`src/rtl/rv_ctrl_pkg.sv`:
```
// Shared constants for the RV64 decode/control stage.
// ALU op codes, opcode/funct fields and FSM state encoding.
package rv_ctrl_pkg;

  localparam logic [3:0] ALU_AND = 4'b0000;
  localparam logic [3:0] ALU_OR  = 4'b0001;
  localparam logic [3:0] ALU_ADD = 4'b0010;
  localparam logic [3:0] ALU_SLL = 4'b0011;
  localparam logic [3:0] ALU_SRL = 4'b0101;
  localparam logic [3:0] ALU_MUL = 4'b0110;
  localparam logic [3:0] ALU_XOR = 4'b0111;
  localparam logic [3:0] ALU_HCF = 4'b1001;

  localparam logic [6:0] OPC_OP      = 7'b0110011;
  localparam logic [6:0] OPC_CUSTOM0 = 7'b0001011;

  localparam logic [6:0] F7_BASE   = 7'b0000000;
  localparam logic [6:0] F7_MULDIV = 7'b0000001;

  localparam logic [2:0] F3_ADD = 3'b000;
  localparam logic [2:0] F3_SLL = 3'b001;
  localparam logic [2:0] F3_XOR = 3'b100;
  localparam logic [2:0] F3_SRL = 3'b101;
  localparam logic [2:0] F3_OR  = 3'b110;
  localparam logic [2:0] F3_AND = 3'b111;

  typedef enum logic [2:0] {
    IDLE    = 3'd0,
    DECODE  = 3'd1,
    ISSUE   = 3'd2,
    WAIT_MC = 3'd3,
    WB      = 3'd4,
    ERR     = 3'd5
  } ctrl_state_t;

endpackage

```
`src/rtl/rv_decode_ctrl_alu_op_decode.sv`:
```
// Combinational ALU-op decode: instr -> alu_control, is_mc, legal.
// Only opcode, funct3 and funct7 take part; register fields pass by.
module rv_alu_op_decode
  import rv_ctrl_pkg::*;
(
  input  logic [31:0] instr,
  output logic [3:0]  alu_control,
  output logic        is_mc,
  output logic        legal
);

  logic [6:0] opcode;
  logic [6:0] funct7;
  logic [2:0] funct3;
  logic       is_base;
  logic       is_mul;
  logic       is_hcf;
  logic       unused_fields;

  assign opcode = instr[6:0];
  assign funct3 = instr[14:12];
  assign funct7 = instr[31:25];
  assign unused_fields = ^{instr[24:15], instr[11:7]};

  assign is_base = (opcode == OPC_OP) && (funct7 == F7_BASE);
  assign is_mul  = (opcode == OPC_OP) && (funct7 == F7_MULDIV)
                && (funct3 == F3_ADD);
  assign is_hcf  = (opcode == OPC_CUSTOM0) && (funct7 == F7_BASE)
                && (funct3 == F3_ADD);

  always_comb begin
    alu_control = ALU_AND;
    is_mc       = 1'b0;
    legal       = 1'b0;
    unique case (1'b1)
      is_base: begin
        legal = 1'b1;
        case (funct3)
          F3_ADD:  alu_control = ALU_ADD;
          F3_SLL:  alu_control = ALU_SLL;
          F3_XOR:  alu_control = ALU_XOR;
          F3_SRL:  alu_control = ALU_SRL;
          F3_OR:   alu_control = ALU_OR;
          F3_AND:  alu_control = ALU_AND;
          default: legal = 1'b0;
        endcase
      end
      is_mul: begin
        legal       = 1'b1;
        alu_control = ALU_MUL;
      end
      is_hcf: begin
        legal       = 1'b1;
        is_mc       = 1'b1;
        alu_control = ALU_HCF;
      end
      default: ;
    endcase
  end

endmodule

```
`src/rtl/rv_decode_ctrl.sv`:
```
// Decode/control stage ahead of the regfile/ALU datapath.
// Optional RAW_INTERLOCK_EN adds a one-cycle DECODE bubble on RAW hazards.
module rv_decode_ctrl
  import rv_ctrl_pkg::*;
#(
  parameter int MC_TIMEOUT = 64,
  parameter int CNT_W      = 16
) (
  input  logic             clock,
  input  logic             reset,
  input  logic             in_valid,
  output logic             in_ready,
  input  logic [31:0]      in_instr,
  output logic [4:0]       read_reg_num1,
  output logic [4:0]       read_reg_num2,
  output logic [4:0]       write_reg,
  output logic [3:0]       alu_control,
  output logic             regwrite,
  output logic             mc_start,
  input  logic             mc_done,
  output logic             illegal,
  output logic [CNT_W-1:0] retired_cnt,
  output logic [CNT_W-1:0] illegal_cnt
);

  localparam int TW = $clog2(MC_TIMEOUT + 1);

  ctrl_state_t state;
  logic [31:0] instr_q;
  logic [TW-1:0] timer;
  logic [3:0] dec_alu;
  logic dec_mc;
  logic dec_legal;
  logic stall;

  rv_alu_op_decode u_dec (
    .instr       (instr_q),
    .alu_control (dec_alu),
    .is_mc       (dec_mc),
    .legal       (dec_legal)
  );

  function automatic logic [CNT_W-1:0] sat_inc(
    input logic [CNT_W-1:0] v
  );
    return (&v) ? v : v + 1'b1;
  endfunction

`ifdef RAW_INTERLOCK_EN
  logic [4:0] last_rd;
  logic bubble_q;
  logic hazard;

  assign hazard = (last_rd != 5'd0)
               && ((read_reg_num1 == last_rd)
                || (read_reg_num2 == last_rd));
  assign stall = hazard && !bubble_q;

  // One bubble per instruction; cleared once DECODE moves on.
  always_ff @(posedge clock) begin
    if (!reset) begin
      last_rd  <= 5'd0;
      bubble_q <= 1'b0;
    end else begin
      if (state == DECODE)
        bubble_q <= stall;
      if ((state == ISSUE && !mc_start) || state == WB)
        last_rd <= write_reg;
    end
  end
`else
  assign stall = 1'b0;
`endif

  always_ff @(posedge clock) begin
    if (!reset) begin
      state         <= IDLE;
      instr_q       <= 32'd0;
      timer         <= '0;
      in_ready      <= 1'b0;
      read_reg_num1 <= 5'd0;
      read_reg_num2 <= 5'd0;
      write_reg     <= 5'd0;
      alu_control   <= ALU_AND;
      regwrite      <= 1'b0;
      mc_start      <= 1'b0;
      illegal       <= 1'b0;
      retired_cnt   <= '0;
      illegal_cnt   <= '0;
    end else begin
      unique case (state)
        IDLE: begin
          in_ready <= 1'b1;
          if (in_valid && in_ready) begin
            instr_q       <= in_instr;
            read_reg_num1 <= in_instr[19:15];
            read_reg_num2 <= in_instr[24:20];
            write_reg     <= in_instr[11:7];
            in_ready      <= 1'b0;
            state         <= DECODE;
          end
        end
        DECODE: begin
          if (!stall) begin
            if (!dec_legal) begin
              illegal <= 1'b1;
              state   <= ERR;
            end else begin
              alu_control <= dec_alu;
              state       <= ISSUE;
              if (dec_mc)
                mc_start <= 1'b1;
              else
                regwrite <= (write_reg != 5'd0);
            end
          end
        end
        ISSUE: begin
          // mc_start still high here marks the HCF path.
          if (mc_start) begin
            mc_start <= 1'b0;
            timer    <= '0;
            state    <= WAIT_MC;
          end else begin
            regwrite    <= 1'b0;
            retired_cnt <= sat_inc(retired_cnt);
            in_ready    <= 1'b1;
            state       <= IDLE;
          end
        end
        WAIT_MC: begin
          if (mc_done) begin
            regwrite <= (write_reg != 5'd0);
            state    <= WB;
          end else if (timer == TW'(MC_TIMEOUT - 1)) begin
            illegal <= 1'b1;
            state   <= ERR;
          end else begin
            timer <= timer + 1'b1;
          end
        end
        WB: begin
          regwrite    <= 1'b0;
          retired_cnt <= sat_inc(retired_cnt);
          in_ready    <= 1'b1;
          state       <= IDLE;
        end
        ERR: begin
          illegal     <= 1'b0;
          illegal_cnt <= sat_inc(illegal_cnt);
          in_ready    <= 1'b1;
          state       <= IDLE;
        end
        default: state <= IDLE;
      endcase
    end
  end

endmodule
```
`config.mk`:
```
export PLATFORM = ihp-sg13g2
export DESIGN_NAME = rv_decode_ctrl
export DESIGN_NICKNAME = d
export VERILOG_FILES = /design/src/rtl/rv_ctrl_pkg.sv /design/src/rtl/rv_decode_ctrl_alu_op_decode.sv /design/src/rtl/rv_decode_ctrl.sv
export SDC_FILE = /design/constraint.sdc
export NUM_CORES = 1
export LEC_CHECK = 0
export BUFFER_PORTS_ARGS = -buffer_cell sg13g2_buf_4
export CORE_MARGIN = 25
export CORE_UTILIZATION = 60
export DETAILED_ROUTE_END_ITERATION = 10
export HOLD_SLACK_MARGIN = 0.02
export PLACE_DENSITY = 0.86
export SYNTH_ARGS = -nofsm -noshare
export SYNTH_HDL_FRONTEND = slang
export SYNTH_HIERARCHICAL = 1
export SYNTH_SLANG_ARGS = --single-unit
```
`constraint.sdc`:
```
create_clock -name clock -period 2.8 [get_ports clock]
set_input_delay 0.28 -clock clock [delete_from_list [all_inputs] [get_ports clock]]
set_output_delay 0.28 -clock clock [all_outputs]
set_load 0.05 [all_outputs]
```
`ihp-sg13g2_excerpts/config.mk`:
```
# Excerpt of ihp-sg13g2/config.mk
# A value set with ?= is a default, which the design's own settings replace.
export DONT_USE_CELLS += \
sg13g2_lgcp_1 \
sg13g2_sighold \
sg13g2_slgcp_1 \
sg13g2_dfrbp_2
export IO_PLACER_V ?= Metal2
export IO_PLACER_H ?= Metal3
export MIN_ROUTING_LAYER    ?= Metal2
export MAX_ROUTING_LAYER    ?= Metal5
```
`ihp-sg13g2_excerpts/tech.lef`:
```
# Excerpt of ihp-sg13g2/lef/sg13g2_tech.lef
LAYER Metal2
  TYPE ROUTING ;
  DIRECTION VERTICAL ;
  PITCH 0.48 ;
  WIDTH 0.20 ;
END Metal2
LAYER Metal3
  TYPE ROUTING ;
  DIRECTION HORIZONTAL ;
  PITCH 0.42 ;
  WIDTH 0.20 ;
END Metal3
LAYER Metal4
  TYPE ROUTING ;
  DIRECTION VERTICAL ;
  PITCH 0.48 ;
  WIDTH 0.20 ;
END Metal4
LAYER Metal5
  TYPE ROUTING ;
  DIRECTION HORIZONTAL ;
  PITCH 0.42 ;
  WIDTH 0.20 ;
END Metal5
# Excerpt of ihp-sg13g2/lef/sg13g2_stdcell.lef
SITE CoreSite
  CLASS CORE ;
  SIZE 0.48 BY 3.78 ;
END CoreSite
```
`ihp-sg13g2_excerpts/setRC.tcl`:
```
# Excerpt of ihp-sg13g2/setRC.tcl
# kohm/um and pF/um, for estimates until the routed wires are extracted.
set_layer_rc -layer Metal2 -resistance 2.53519E-03 -capacitance 1.69121E-04
set_layer_rc -layer Metal3 -resistance 1.54329E-03 -capacitance 1.82832E-04
set_layer_rc -layer Metal4 -resistance 6.31424E-04 -capacitance 1.66454E-04
set_layer_rc -layer Metal5 -resistance 6.84051E-04 -capacitance 8.57431E-05
set_wire_rc -signal -resistance 2.07259E-03 -capacitance 1.73072E-04
set_wire_rc -clock -resistance 2.48603E-03 -capacitance 1.44812E-04
```
`ihp-sg13g2_excerpts/cells.lib`:
```
/* Excerpt of the cell library that the flow read, with its values unchanged. Cells: for some kinds
   of gate, the type with the most instances after synthesis of run 1. It also covers part of the
   worst setup path after synthesis of run 1. Delay tables are given for some arcs of that path, cut
   to the rows and columns near its slews and loads. Where several tables fit an arc's edges, the
   slowest sets its delay; tables that set no delay on this path are left out. The other tables are
   samples, cut to their first index points. Everything else is left out. */
/* ihp-sg13g2/lib/sg13g2_stdcell_typ_1p20V_25C.lib */
library (sg13g2_stdcell_typ_1p20V_25C) {
  delay_model : table_lookup;
  capacitive_load_unit (1,pf);
  leakage_power_unit : "1pW";
  time_unit : "1ns";
  voltage_unit : "1V";
  nom_temperature : 25;
  nom_voltage : 1.2;
  operating_conditions (sg13g2_stdcell_typ_1p20V_25C) {
    process : 1;
    temperature : 25;
    voltage : 1.2;
  }
  lu_table_template (TIMING_DELAY_7x7ds1) {
    variable_1 : input_net_transition;
    variable_2 : total_output_net_capacitance;
  }
  power_lut_template (passive_POWER_7x1ds1) {
    variable_1 : input_transition_time;
  }
  cell (sg13g2_a21oi_1) {
    area : 9.072;
    cell_leakage_power : 114.477;
    pin (Y) {
      direction : "output";
      function : "!((A1*A2)+B1)";
      max_capacitance : 0.3;
    }
    pin (A1) {
      direction : "input";
      capacitance : 0.00301392;
    }
    pin (A2) {
      direction : "input";
      capacitance : 0.00304949;
    }
    pin (B1) {
      direction : "input";
      capacitance : 0.00287829;
    }
  }
  cell (sg13g2_a221oi_1) {
    area : 14.5152;
    pin (Y) {
      direction : "output";
      function : "!((A1*A2)+(B1*B2)+C1)";
      max_capacitance : 0.3;
      timing () {
        related_pin : "A2";
        timing_sense : negative_unate;
        timing_type : combinational;
        when : "(A1 * !B1 * !B2 * !C1)";
        cell_fall (TIMING_DELAY_7x7ds1) {
          index_1 ("0.0186, 0.0966, 0.174");
          index_2 ("0.001, 0.0234");
          values ( \
            "0.0552026, 0.155315", \
            "0.0883934, 0.192661", \
            "0.112074, 0.226075" \
          );
        }
      }
    }
    pin (A1) {
      direction : "input";
      capacitance : 0.00296655;
    }
    pin (A2) {
      direction : "input";
      capacitance : 0.00300247;
    }
    pin (B1) {
      direction : "input";
      capacitance : 0.00292453;
    }
    pin (B2) {
      direction : "input";
      capacitance : 0.00302059;
    }
    pin (C1) {
      direction : "input";
      capacitance : 0.0028559;
    }
  }
  cell (sg13g2_and2_1) {
    area : 9.072;
    cell_leakage_power : 137.61;
    pin (X) {
      direction : "output";
      function : "(A*B)";
      max_capacitance : 0.3;
    }
    pin (A) {
      direction : "input";
      capacitance : 0.00254256;
    }
    pin (B) {
      direction : "input";
      capacitance : 0.00253612;
    }
  }
  cell (sg13g2_and3_1) {
    area : 12.7008;
    pin (X) {
      direction : "output";
      function : "(A*B*C)";
      max_capacitance : 0.3;
      timing () {
        related_pin : "B";
        timing_sense : positive_unate;
        timing_type : combinational;
        cell_rise (TIMING_DELAY_7x7ds1) {
          index_1 ("0.0186, 0.0966");
          index_2 ("0.001, 0.0234, 0.039");
          values ( \
            "0.0991048, 0.174572, 0.218677", \
            "0.129781, 0.205969, 0.250111" \
          );
        }
      }
    }
    pin (A) {
      direction : "input";
      capacitance : 0.00253572;
    }
    pin (B) {
      direction : "input";
      capacitance : 0.00251441;
    }
    pin (C) {
      direction : "input";
      capacitance : 0.00252248;
    }
  }
  cell (sg13g2_dfrbpq_1) {
    area : 48.9888;
    cell_leakage_power : 510.516;
    pin (Q) {
      direction : "output";
      function : "IQ";
      max_capacitance : 0.3;
    }
    pin (CLK) {
      direction : "input";
      capacitance : 0.00276968;
      internal_power () {
        rise_power (passive_POWER_7x1ds1) {
          index_1 ("0.0186, 0.0966");
          values ( \
            "0.0110468, 0.0106605" \
          );
        }
      }
    }
    pin (D) {
      direction : "input";
      capacitance : 0.00141962;
    }
    pin (RESET_B) {
      direction : "input";
      capacitance : 0.00508666;
    }
    ff (IQ,IQN) {
      clear : "RESET_B'";
      clocked_on : "CLK";
      next_state : "D";
    }
  }
  cell (sg13g2_mux2_1) {
    area : 18.144;
    cell_leakage_power : 246.339;
    pin (X) {
      direction : "output";
      function : "(!S*A0)+(S*A1)";
      max_capacitance : 0.3;
    }
    pin (A0) {
      direction : "input";
      capacitance : 0.00278055;
    }
    pin (A1) {
      direction : "input";
      capacitance : 0.00288461;
    }
    pin (S) {
      direction : "input";
      capacitance : 0.00505031;
    }
  }
  cell (sg13g2_nand2b_1) {
    area : 9.072;
    pin (Y) {
      direction : "output";
      function : "!(!A_N*B)";
      max_capacitance : 0.3;
      timing () {
        related_pin : "B";
        timing_sense : negative_unate;
        timing_type : combinational;
        cell_fall (TIMING_DELAY_7x7ds1) {
          index_1 ("0.0186, 0.0966, 0.174");
          index_2 ("0.001, 0.0234, 0.039");
          values ( \
            "0.0378554, 0.132506, 0.196462", \
            "0.0611691, 0.167966, 0.232847", \
            "0.0754259, 0.198831, 0.266945" \
          );
        }
      }
    }
    pin (A_N) {
      direction : "input";
      capacitance : 0.00224218;
    }
    pin (B) {
      direction : "input";
      capacitance : 0.00302537;
    }
  }
  cell (sg13g2_o21ai_1) {
    area : 9.072;
    pin (Y) {
      direction : "output";
      function : "!((A1+A2)*B1)";
      max_capacitance : 0.3;
      timing () {
        related_pin : "A1";
        timing_sense : negative_unate;
        timing_type : combinational;
        cell_rise (TIMING_DELAY_7x7ds1) {
          index_1 ("0.0966, 0.174");
          index_2 ("0.001, 0.0234");
          values ( \
            "0.0953483, 0.256032", \
            "0.113884, 0.283765" \
          );
        }
      }
    }
    pin (A1) {
      direction : "input";
      capacitance : 0.00337155;
    }
    pin (A2) {
      direction : "input";
      capacitance : 0.0033406;
    }
    pin (B1) {
      direction : "input";
      capacitance : 0.00320963;
    }
  }
  cell (sg13g2_or4_1) {
    area : 14.5152;
    pin (X) {
      direction : "output";
      function : "(A+B+C+D)";
      max_capacitance : 0.3;
      timing () {
        related_pin : "A";
        timing_sense : positive_unate;
        timing_type : combinational;
        cell_fall (TIMING_DELAY_7x7ds1) {
          index_1 ("0.0186, 0.0966, 0.174, 0.3294");
          index_2 ("0.001, 0.0234, 0.039");
          values ( \
            "0.186325, 0.273292, 0.314355", \
            "0.21251, 0.299456, 0.341238", \
            "0.231399, 0.318971, 0.360401", \
            "0.259576, 0.349301, 0.391453" \
          );
        }
      }
    }
    pin (A) {
      direction : "input";
      capacitance : 0.00258785;
    }
    pin (B) {
      direction : "input";
      capacitance : 0.00249715;
    }
    pin (C) {
      direction : "input";
      capacitance : 0.00246439;
    }
    pin (D) {
      direction : "input";
      capacitance : 0.00238229;
    }
  }
}
```
-- After elaboration in Yosys (flattened, before gate mapping)
Index checks and enable logic that the tools add are counted.
- add/sub/neg operators: 3
- multipliers: 0
- div/mod/pow operators: 0
- order comparisons: 0
- equality and inequality tests: 26
- shifts and indexed selects: 0
- muxes and demuxes: 33
- bitwise logic cells: 1
- reductions and logical operators: 31
- operator list (kind ; number):
    16-bit by 1-bit adder with 16-bit output, second input constant ; 2
    16-bit 2-to-1 mux ; 2
    16-bit one-hot mux with 2 select lines ; 1
    16-bit AND reduction ; 2
    2-bit inequality test, second input constant ; 11
    7-bit 2-to-1 mux ; 3
    3-bit == test, second input constant ; 6
    3-bit one-hot mux with 5 select lines ; 1
    7-bit by 6-bit == test with 1-bit output, second input constant ; 2
    7-bit one-hot mux with 2 select lines ; 1
    1-bit 2-to-1 mux ; 13
    3-bit 2-to-1 mux ; 4
    3-bit one-hot mux with 4 select lines ; 1
    4-bit one-hot mux with 3 select lines ; 1
    2-bit AND reduction ; 6
    4-bit AND reduction ; 2
    7-bit by 1-bit adder with 7-bit output, second input constant ; 1
    7-bit by 1-bit == test with 1-bit output, second input constant ; 1
    7-bit by 4-bit == test with 1-bit output, second input constant ; 1
    7-bit zero test ; 1
    3-bit by 1-bit == test with 1-bit output, second input constant ; 2
    3-bit by 2-bit == test with 1-bit output, second input constant ; 2
    1-bit logical AND ; 6
    3-bit zero test ; 2
    other kinds (14) ; 20
- register bits: 97
- latch bits: 0
- bits in writable memories: 0
- bits in read-only memories: 0
- word-level logic and storage cells: 107
- memories kept: 0

-- Logic depth before layout (Yosys ltp)
Gate-level depths: netlist of run 1.
- depth after elaboration: 7
- depth in mapped cells: 9

-- Cells and area by module
The synthesis of run 1 kept the hierarchy.
- by module, submodules not included (module ; times used ; cells an instance ; area an instance (um^2) ; sequential area each (um^2)):
    rv_decode_ctrl ; 1 ; 420 ; 7506.1 ; 4017.1
    rv_alu_op_decode ; 1 ; 27 ; 252.2 ; 0.0

-- Worst setup path after synthesis of run 1
No wires, ideal clock.
- kind: reg-to-reg
- from: register instr_q[26]
- to: register regwrite
- setup time: 127 ps
- data arrival time: 1316 ps
- required time: 2673 ps
- path slack: 1357 ps
- cell stages (with the launch flop): 10
- path buffers: 0
- cells stage by stage: dfrbpq_1 nor4_2 and3_1 nand4_1 o21ai_1 nand2b_1 o21ai_1 a221oi_1 or4_1 a21oi_1
- cells in the longest elaborated chain, start to end: 7
- RTL lines (item ; RTL line ; source):
    start, declared ; rv_decode_ctrl.sv:29 ; logic [31:0] instr_q;
    start signal, assigned ; rv_decode_ctrl.sv:95 ; instr_q <= in_instr;
    7-bit by 1-bit == test with 1-bit output or 7-bit zero test (tied branches) ; rv_decode_ctrl_alu_op_decode.sv:26, rv_decode_ctrl_alu_op_decode.sv:25, rv_decode_ctrl_alu_op_decode.sv:28 ;
    1-bit logical AND, on equally long branches ; rv_decode_ctrl_alu_op_decode.sv:26, rv_decode_ctrl_alu_op_decode.sv:28 ;
    1-bit logical AND, on equally long branches ; rv_decode_ctrl_alu_op_decode.sv:27, rv_decode_ctrl_alu_op_decode.sv:29 ;
    2-bit OR reduction (no source line) ; - ;
    1-bit one-hot mux with 2 select lines * ; rv_decode_ctrl_alu_op_decode.sv:35 ; unique case (1'b1)
    via dec_legal ; rv_decode_ctrl.sv:33 ; logic dec_legal;
    2-bit inequality test (no source line) * ; - ;
    5-bit AND reduction (no source line) * ; - ;
    end signal, assigned ; rv_decode_ctrl.sv:114 ; regwrite <= (write_reg != 5'd0);
    end signal, assigned ; rv_decode_ctrl.sv:133 ; regwrite <= (write_reg != 5'd0);
    end, declared ; rv_decode_ctrl.sv:18 ; output logic regwrite,
Mark *: on every way through the listed nets, which the timed path passes. The rest lies on a longest branch.
A chain may end at the register's enable or synchronous reset.

-- Worst setup path in the final report of run 1
Same ends and word-level chain as after synthesis.

-- Use of the excerpt's cells after synthesis of run 1
- cells by type (cell type ; number ; total area (um^2)):
    dfrbpq_1 ; 82 ; 4017.1
    and2_1 ; 46 ; 417.3
    a21oi_1 ; 39 ; 353.8
    mux2_1 ; 33 ; 598.8
    o21ai_1 ; 22 ; 199.6
    nand2b_1 ; 8 ; 72.6
    and3_1 ; 7 ; 88.9
    or4_1 ; 3 ; 43.5
    a221oi_1 ; 2 ; 29.0
    types not in the excerpt (27) ; 205 ; 1937.7
    total ; 447 ; 7758.3

-- Cell delays on the worst setup path before layout of run 1
No wires, ideal clock.
- kind: reg-to-reg
- launch clock arrival: 0.0000 ns
- arc by arc (cell type ; arc ; transitions ; slew at the input (ns) ; fanout ; load capacitance (pF) ; arc delay (ns)):
    dfrbpq_1 ; CLK to Q ; rise to fall ; 0.0000 ; 2 ; 0.0087 ; 0.1641
    nor4_2 ; A to Y ; fall to rise ; 0.0365 ; 1 ; 0.0026 ; 0.1264
    and3_1 ; B to X ; rise to rise ; 0.0860 ; 2 ; 0.0060 ; 0.1426
    nand4_1 ; B to Y ; rise to fall ; 0.0443 ; 4 ; 0.0126 ; 0.1731
    o21ai_1 ; A1 to Y ; fall to rise ; 0.1739 ; 3 ; 0.0091 ; 0.1756
    nand2b_1 ; B to Y ; rise to fall ; 0.1372 ; 2 ; 0.0056 ; 0.0922
    o21ai_1 ; B1 to Y ; fall to rise ; 0.0588 ; 1 ; 0.0030 ; 0.0465
    a221oi_1 ; A2 to Y ; rise to fall ; 0.0702 ; 3 ; 0.0081 ; 0.1097
    or4_1 ; A to X ; fall to fall ; 0.0966 ; 1 ; 0.0030 ; 0.2203
    a21oi_1 ; A2 to Y ; fall to rise ; 0.0421 ; 1 ; 0.0014 ; 0.0659
- data arrival time: 1.3164 ns
- required time: 2.6732 ns
- path slack: 1.3568 ns

==> flow_summary.ini, run 1 <==
[critical_path]
slowest_delay_ps = 240
crit_fanout = 4
crit_chain = nor4_2 -> and3_1 -> nand4_1 -> o21ai_1 -> nand2b_1 -> o21ai_1 -> a221oi_1 -> or4_1 -> a21oi_1
reg2regPathDepth = 9
timing.rr.end = regwrite
worst-path-buf-inv = 0
crit_family = simple AND/OR/NAND/NOR gates
cp-end-kind = flip-flop
crit_arrival_ps = 1920
rrSetupSlack_ps = 1080
required_ps = 3010
critPathLaunchType = flip-flop
path_common_cell = o21ai_1
worstReg2RegStart = instr_q[26]
cpMaxStageDelayCell = o21ai_1
path_class = reg -> reg

[logic_synthesis]
synth_seq_cells = 82
synth.distinct_cells = 36
yosysSeqAreaShare = 0.518
yosysTopAreaCell = dfrbpq_1
synth_warnings = 4
dominantRegCellSynth = dfrbpq_1
synth.avg_cell_area_um2 = 17.4
syn_area_mm2 = 0.00776
synthCells = 447
synth.top_cell.area_share = 0.518
synth_area_leaders = dfrbpq_1, mux2_1, and2_1

[clock_tree]
cts_tree = built
clock_latency_ps = 340
cts_setup_buffers = 0
clockRootBuffer = buf_4
cts_hold_buf = 0
clk_path_buf_depth = 2
numClockSinks = 82
clk_pin_slew_ps = 30
h-tree-depth = 4
cts-resized-gates = 0
cts_buffers = 17

[timing]
timing.slew.headroom = 0.881
rsz0062_at_grt = no
drv_fanout = 1
clock_skew_ps = 9.32
finalSetupTns_ps = 0
setup_ws_ps = 1080
fin_crit_sh = 0.613
setup_viol_count_final = 0
period_minus_slack_ps = 1720
clock.fmax_mhz = 582
hold_viol_final = 0
worst_slew_pin_slew_ps = 300
drv_slew = 0

[status]
status = complete, but fails checks
violations = max-fanout violations

[final_layout]
layout_commonest_cell = buf_4
fin_nets = 662
drive_gt1_frac = 0.185
largest_reg_flops = 20
largest-register = instr_q
fin_cells = 638
antenna_cells = 0
fin_area_mm2 = 0.00998
syn2layout_area_growth_pct = 28.6
mostFrequentLayoutCells = buf_4, dfrbpq_1, tiehi
reg.largest.list = instr_q (20), illegal_cnt (16), retired_cnt (16)

[pwr]
power_frac_comb = 0.078
seqPwrFrac = 0.631
p_switching_mw = 0.436
vdd_ir_drop_max_uv = 4920
p_per_area_mw_per_mm2 = 261
clockPowerShare = 0.291
leakage_nw = 218
p_sw_frac = 0.167
p_int_mw = 2.17

[die]
die_area_mm2 = 0.0268
die_h_um = 164
die_w_um = 164
rows = 29
io_pins = 91
start_util = 0.627
core_area_mm2 = 0.0124
taps = 0

[grt]
grt_overflow = 0
grt_pass1_vias = 3594
grt_pass1_wl_um = 23400
antenna_found_initial = 0
grt_max_degree = 17
track_usage = 0.0776

[placed_design]
dp_cells = 607
place_congestion = 0.516
place_area_mm2 = 0.00951
dp_hpwl_um = 11900
io_buffers = 90
place_ws_ps = 1110

[detailed_routing]
dr_wl_metal4_um = 319
antenna_left = 0
wl_per_cell_um = 23.2
drc = 0
drtIter0Drc = 211
drt-vias-per-instance = 5.46
route.layer.metal2.wl_um = 8530
dr.pass1.iters = 4
dr_wl_metal3_um = 5940
vias = 3481
drt_wl_total_um = 14800

[hold_path]
whs_endpoint = illegal_cnt[1]
hold_depth = 2
hold_path.class = in -> reg
hp-start = reset

[flow_run]
drv_cap = 0
==> per-stage QoR <==
| stage | hold WS, ps | power [mW] | util |
|---|---|---|---|
| final | 109 | 2.61 | 0.807 |
| after CTS | 107 | 2.62 | 0.807 |
| after global routing | 74.5 | 2.69 | 0.807 |
| after detailed placement | 270 | 1.86 | 0.769 |
| after floorplan | 254 | 1.80 | - |
| after global placement | 269 | 1.86 | 0.769 |
==> layer usage <==
metal | vias up | part of all wire | GRT usage
Metal3 | 69 | 0.40 | 0.111
Metal5 | - | 0.0010 | 0
Metal1 | 1891 | - | -
Metal4 | 2 | 0.022 | 0
Metal2 | 1519 | 0.58 | 0.211
==> synthesized netlist by cell type, types with 10 or more instances <==
master / number
a21oi_1: 39
and2_1: 46
nand3_1: 17
nor2_1: 30
dfrbpq_1: 82
nand4_1: 11
nor2b_1: 10
nor3_1: 15
nand2_1: 24
mux2_1: 33
inv_1: 16
o21ai_1: 22
buf_1: 26
==> kinds of logic after synthesis <==
group,Yosys count,share of synthesized area
AOI/OAI and AO/OA,66,0.0800
and+or+nand+nor,205,0.255
other,1,0.000935
DFF,82,0.518
muxes,33,0.0772
buffers and inverters,51,0.0522
xor gates and xnor gates,9,0.0168
==> layout make-up <==
cell class                 count  area, um2
tie                           82        595
timing repair buffer         113       1470
fill                         489       2390
inverter                      17       94.3
multi-input combinational    313       3330
clock inverter                14       76.2
sequential                    82       4020
clock buffer                  17        392
==> how the worst max path moves through the flow <==
| stage | from | endpoint | slack (ps) | cells after the start |
|---|---|---|---|---|
| finish | instr_q[26] | regwrite | 1080 | 9 |
| global route | instr_q[26] | mc_start | 960 | 8 |
| CTS | instr_q[26] | regwrite | 1090 | 9 |
| detailed placement | instr_q[26] | regwrite | 1110 | 9 |
| global placement | instr_q[26] | mc_start | 1120 | 8 |
| floorplan | instr_q[26] | regwrite | 1360 | 9 |
==> power groups by stage <==
stage	Sequential (mW)	Combinational (mW)	Clock, mW
after floorplan	1.66	0.136	0
after global placement	1.66	0.196	0
after detailed placement	1.66	0.200	0
after CTS	1.65	0.201	0.770
after global routing	1.65	0.220	0.822
final	1.65	0.203	0.760
No activity file was read; power rests on OpenSTA's default activity.
==> run 2: changes to the inputs <==
--- a/config.mk
+++ b/config.mk
@@ -7,10 +7,10 @@
 export LEC_CHECK = 0
 export BUFFER_PORTS_ARGS = -buffer_cell sg13g2_buf_4
 export CORE_MARGIN = 25
-export CORE_UTILIZATION = 60
+export CORE_UTILIZATION = 56
 export DETAILED_ROUTE_END_ITERATION = 10
 export HOLD_SLACK_MARGIN = 0.02
-export PLACE_DENSITY = 0.86
+export PLACE_DENSITY = 0.81
 export SYNTH_ARGS = -nofsm -noshare
 export SYNTH_HDL_FRONTEND = slang
 export SYNTH_HIERARCHICAL = 1
==> constraint.sdc (replaced) <==
create_clock -name clock -period 1.65 [get_ports clock]
set_input_delay 0.165 -clock clock [delete_from_list [all_inputs] [get_ports clock]]
set_output_delay 0.165 -clock clock [all_outputs]
set_load 0.05 [all_outputs]
==> run 2 against run 1 <==
Net effect:
- the flow still finishes with violations (max-fanout violations)
- final cell count increased by 2.0%
- total power increased by 70%
- die area increased by 4.9%
- register-to-register slack got worse by 990 ps
- combinational power increased by 71%
- sequential share of layout area decreased by 0.40 points
- wire length increased by 0.24%
- critical endpoint unchanged
==> flow_summary.ini, run 2 (synthesis results as in run 1) <==
[die]
rows = 30
taps = 0
io_pins = 91
die_h_um = 168
start_util = 0.584
die_area_mm2 = 0.0281
core_area_mm2 = 0.0133
die_w_um = 168

[detailed_routing]
dr.pass1.iters = 4
vias = 3537
antenna_left = 0
drt-vias-per-instance = 5.43
top_layer = Metal4
drt_wl_total_um = 14800
dr_wl_metal4_um = 292
drtIter0Drc = 196
wl_per_cell_um = 22.8
dr_wl_metal3_um = 6250
drc = 0
route.layer.metal2.wl_um = 8300

[clock_tree]
clk_path_buf_depth = 2
numClockSinks = 82
cts_buffers = 17
clk_pin_slew_ps = 40
cts_tree = built
clockRootBuffer = buf_4
h-tree-depth = 4
clock_latency_ps = 340
cts-resized-gates = 0

[timing]
drv_fanout = 1
clock_skew_ps = 7.58
clock.fmax_mhz = 643
setup_viol_count_final = 0
worst_slew_pin_slew_ps = 327
period_minus_slack_ps = 1550
hold_ws_ps = 72.5
finalSetupTns_ps = 0
drv_slew = 0
fin_crit_sh = 0.942
hold_viol_final = 0
timing.slew.headroom = 0.870
setup_ws_ps = 95.8

[critical_path]
timing.rr.end = regwrite
reg2regPathDepth = 9
crit_fanout = 3
cp-end-kind = flip-flop
slowest_delay_ps = 230
required_ps = 1860
cpMaxStageDelayCell = or4_1
rrSetupSlack_ps = 100
crit_chain = nor4_2 -> and3_1 -> nand4_1 -> o21ai_1 -> nand2b_1 -> o21ai_1 -> a221oi_1 -> or4_1 -> a21oi_1
crit_arrival_ps = 1760
worstReg2RegStart = instr_q[26]
path_class = reg -> reg
path_common_cell = o21ai_1
critPathLaunchType = flip-flop

[final_layout]
fin_nets = 675
antenna_cells = 0
syn2layout_area_growth_pct = 29.9
largest_reg_flops = 20
fin_area_mm2 = 0.0101
reg.largest.list = instr_q (20), illegal_cnt (16), retired_cnt (16)
mostFrequentLayoutCells = buf_4, dfrbpq_1, tiehi
layout_commonest_cell = buf_4
largest-register = instr_q
drive_gt1_frac = 0.186

[grt]
grt_overflow = 0
grt_pass1_vias = 3632
antenna_found_initial = 0
track_usage = 0.0741
grt_pass1_wl_um = 24000
grt_max_degree = 17

[placed_design]
dp_hpwl_um = 11900
place_ws_ps = 94.5
place_congestion = 0.498
io_buffers = 90
place_area_mm2 = 0.00958

[pwr]
p_int_mw = 3.69
p_total_mw = 4.43
power_frac_comb = 0.078
p_sw_frac = 0.167
seqPwrFrac = 0.631
p_switching_mw = 0.739
vdd_ir_drop_max_uv = 6300
leakage_nw = 267
p_per_area_mw_per_mm2 = 440
clockPowerShare = 0.291

[hold_path]
hold_depth = 3
whs_endpoint = timer[1]
hp-start = reset
hold_path.class = in -> reg

[status]
status = complete, but fails checks
violations = max-fanout violations

[flow_run]
drv_cap = 0
[run 2: cell count changes in the layout (fill, tap and decap cells not counted)]
| cell | change |
|---|---|
| buf_1 | +10 |
| buf_2 | +3 |
[run 2: power by group through the flow]
stage | Clock, mW | Sequential, mW | Combinational [mW]
after floorplan | 0 | 2.82 | 0.230
after global placement | 0 | 2.82 | 0.340
after detailed placement | 0 | 2.82 | 0.345
after CTS | 1.32 | 2.79 | 0.347
after global routing | 1.42 | 2.80 | 0.379
final | 1.29 | 2.79 | 0.347
[run 2: through the flow]
step / std cells / utilization
2_1_floorplan: 528 / -
3_3_place_gp: 616 / 0.721
3_5_place_dp: 616 / 0.721
4_1_cts: 647 / 0.757
5_1_grt: 651 / 0.759
6_report: 651 / 0.759
[run 2: worst max-delay path by stage]
stage	endpoint	slack [ps]	from	cells after the start
6_report	regwrite	100	instr_q[26]	9
5_1_grt	regwrite	-5	instr_q[26]	9
4_1_cts	regwrite	70	instr_q[27]	9
3_5_place_dp	regwrite	90	instr_q[27]	9
3_3_place_gp	regwrite	190	instr_q[26]	9
2_1_floorplan	regwrite	210	instr_q[26]	9
[run 2: routing by layer]
layer,up-vias,GRT usage
Metal5,-,0
Metal4,0,0.000475
Metal3,68,0.110
Metal2,1551,0.196
Metal1,1918,-
[run 2: repair_timing]
| action | in CTS | in global routing |
|---|---|---|
| setup endpoints to repair | 0 | 1 |
| hold buffers | 0 | 0 |
| setup buffers | 0 | 4 |
[run 2: final cells by class]
type	count	area, um2
Sequential cell	82	4020
Multi-Input combinational cell	313	3330
Fill cell	575	3200
Timing Repair Buffer	126	1570
Tie cell	82	595
Clock buffer	17	392
Inverter	17	94.3
Clock inverter	14	76.2
[run 2: worst max-delay path, delay by kind of cell (launching register included)]
family,cells,cell delay (ps)
simple gates,5,790
flops,1,190
compound gates,4,460
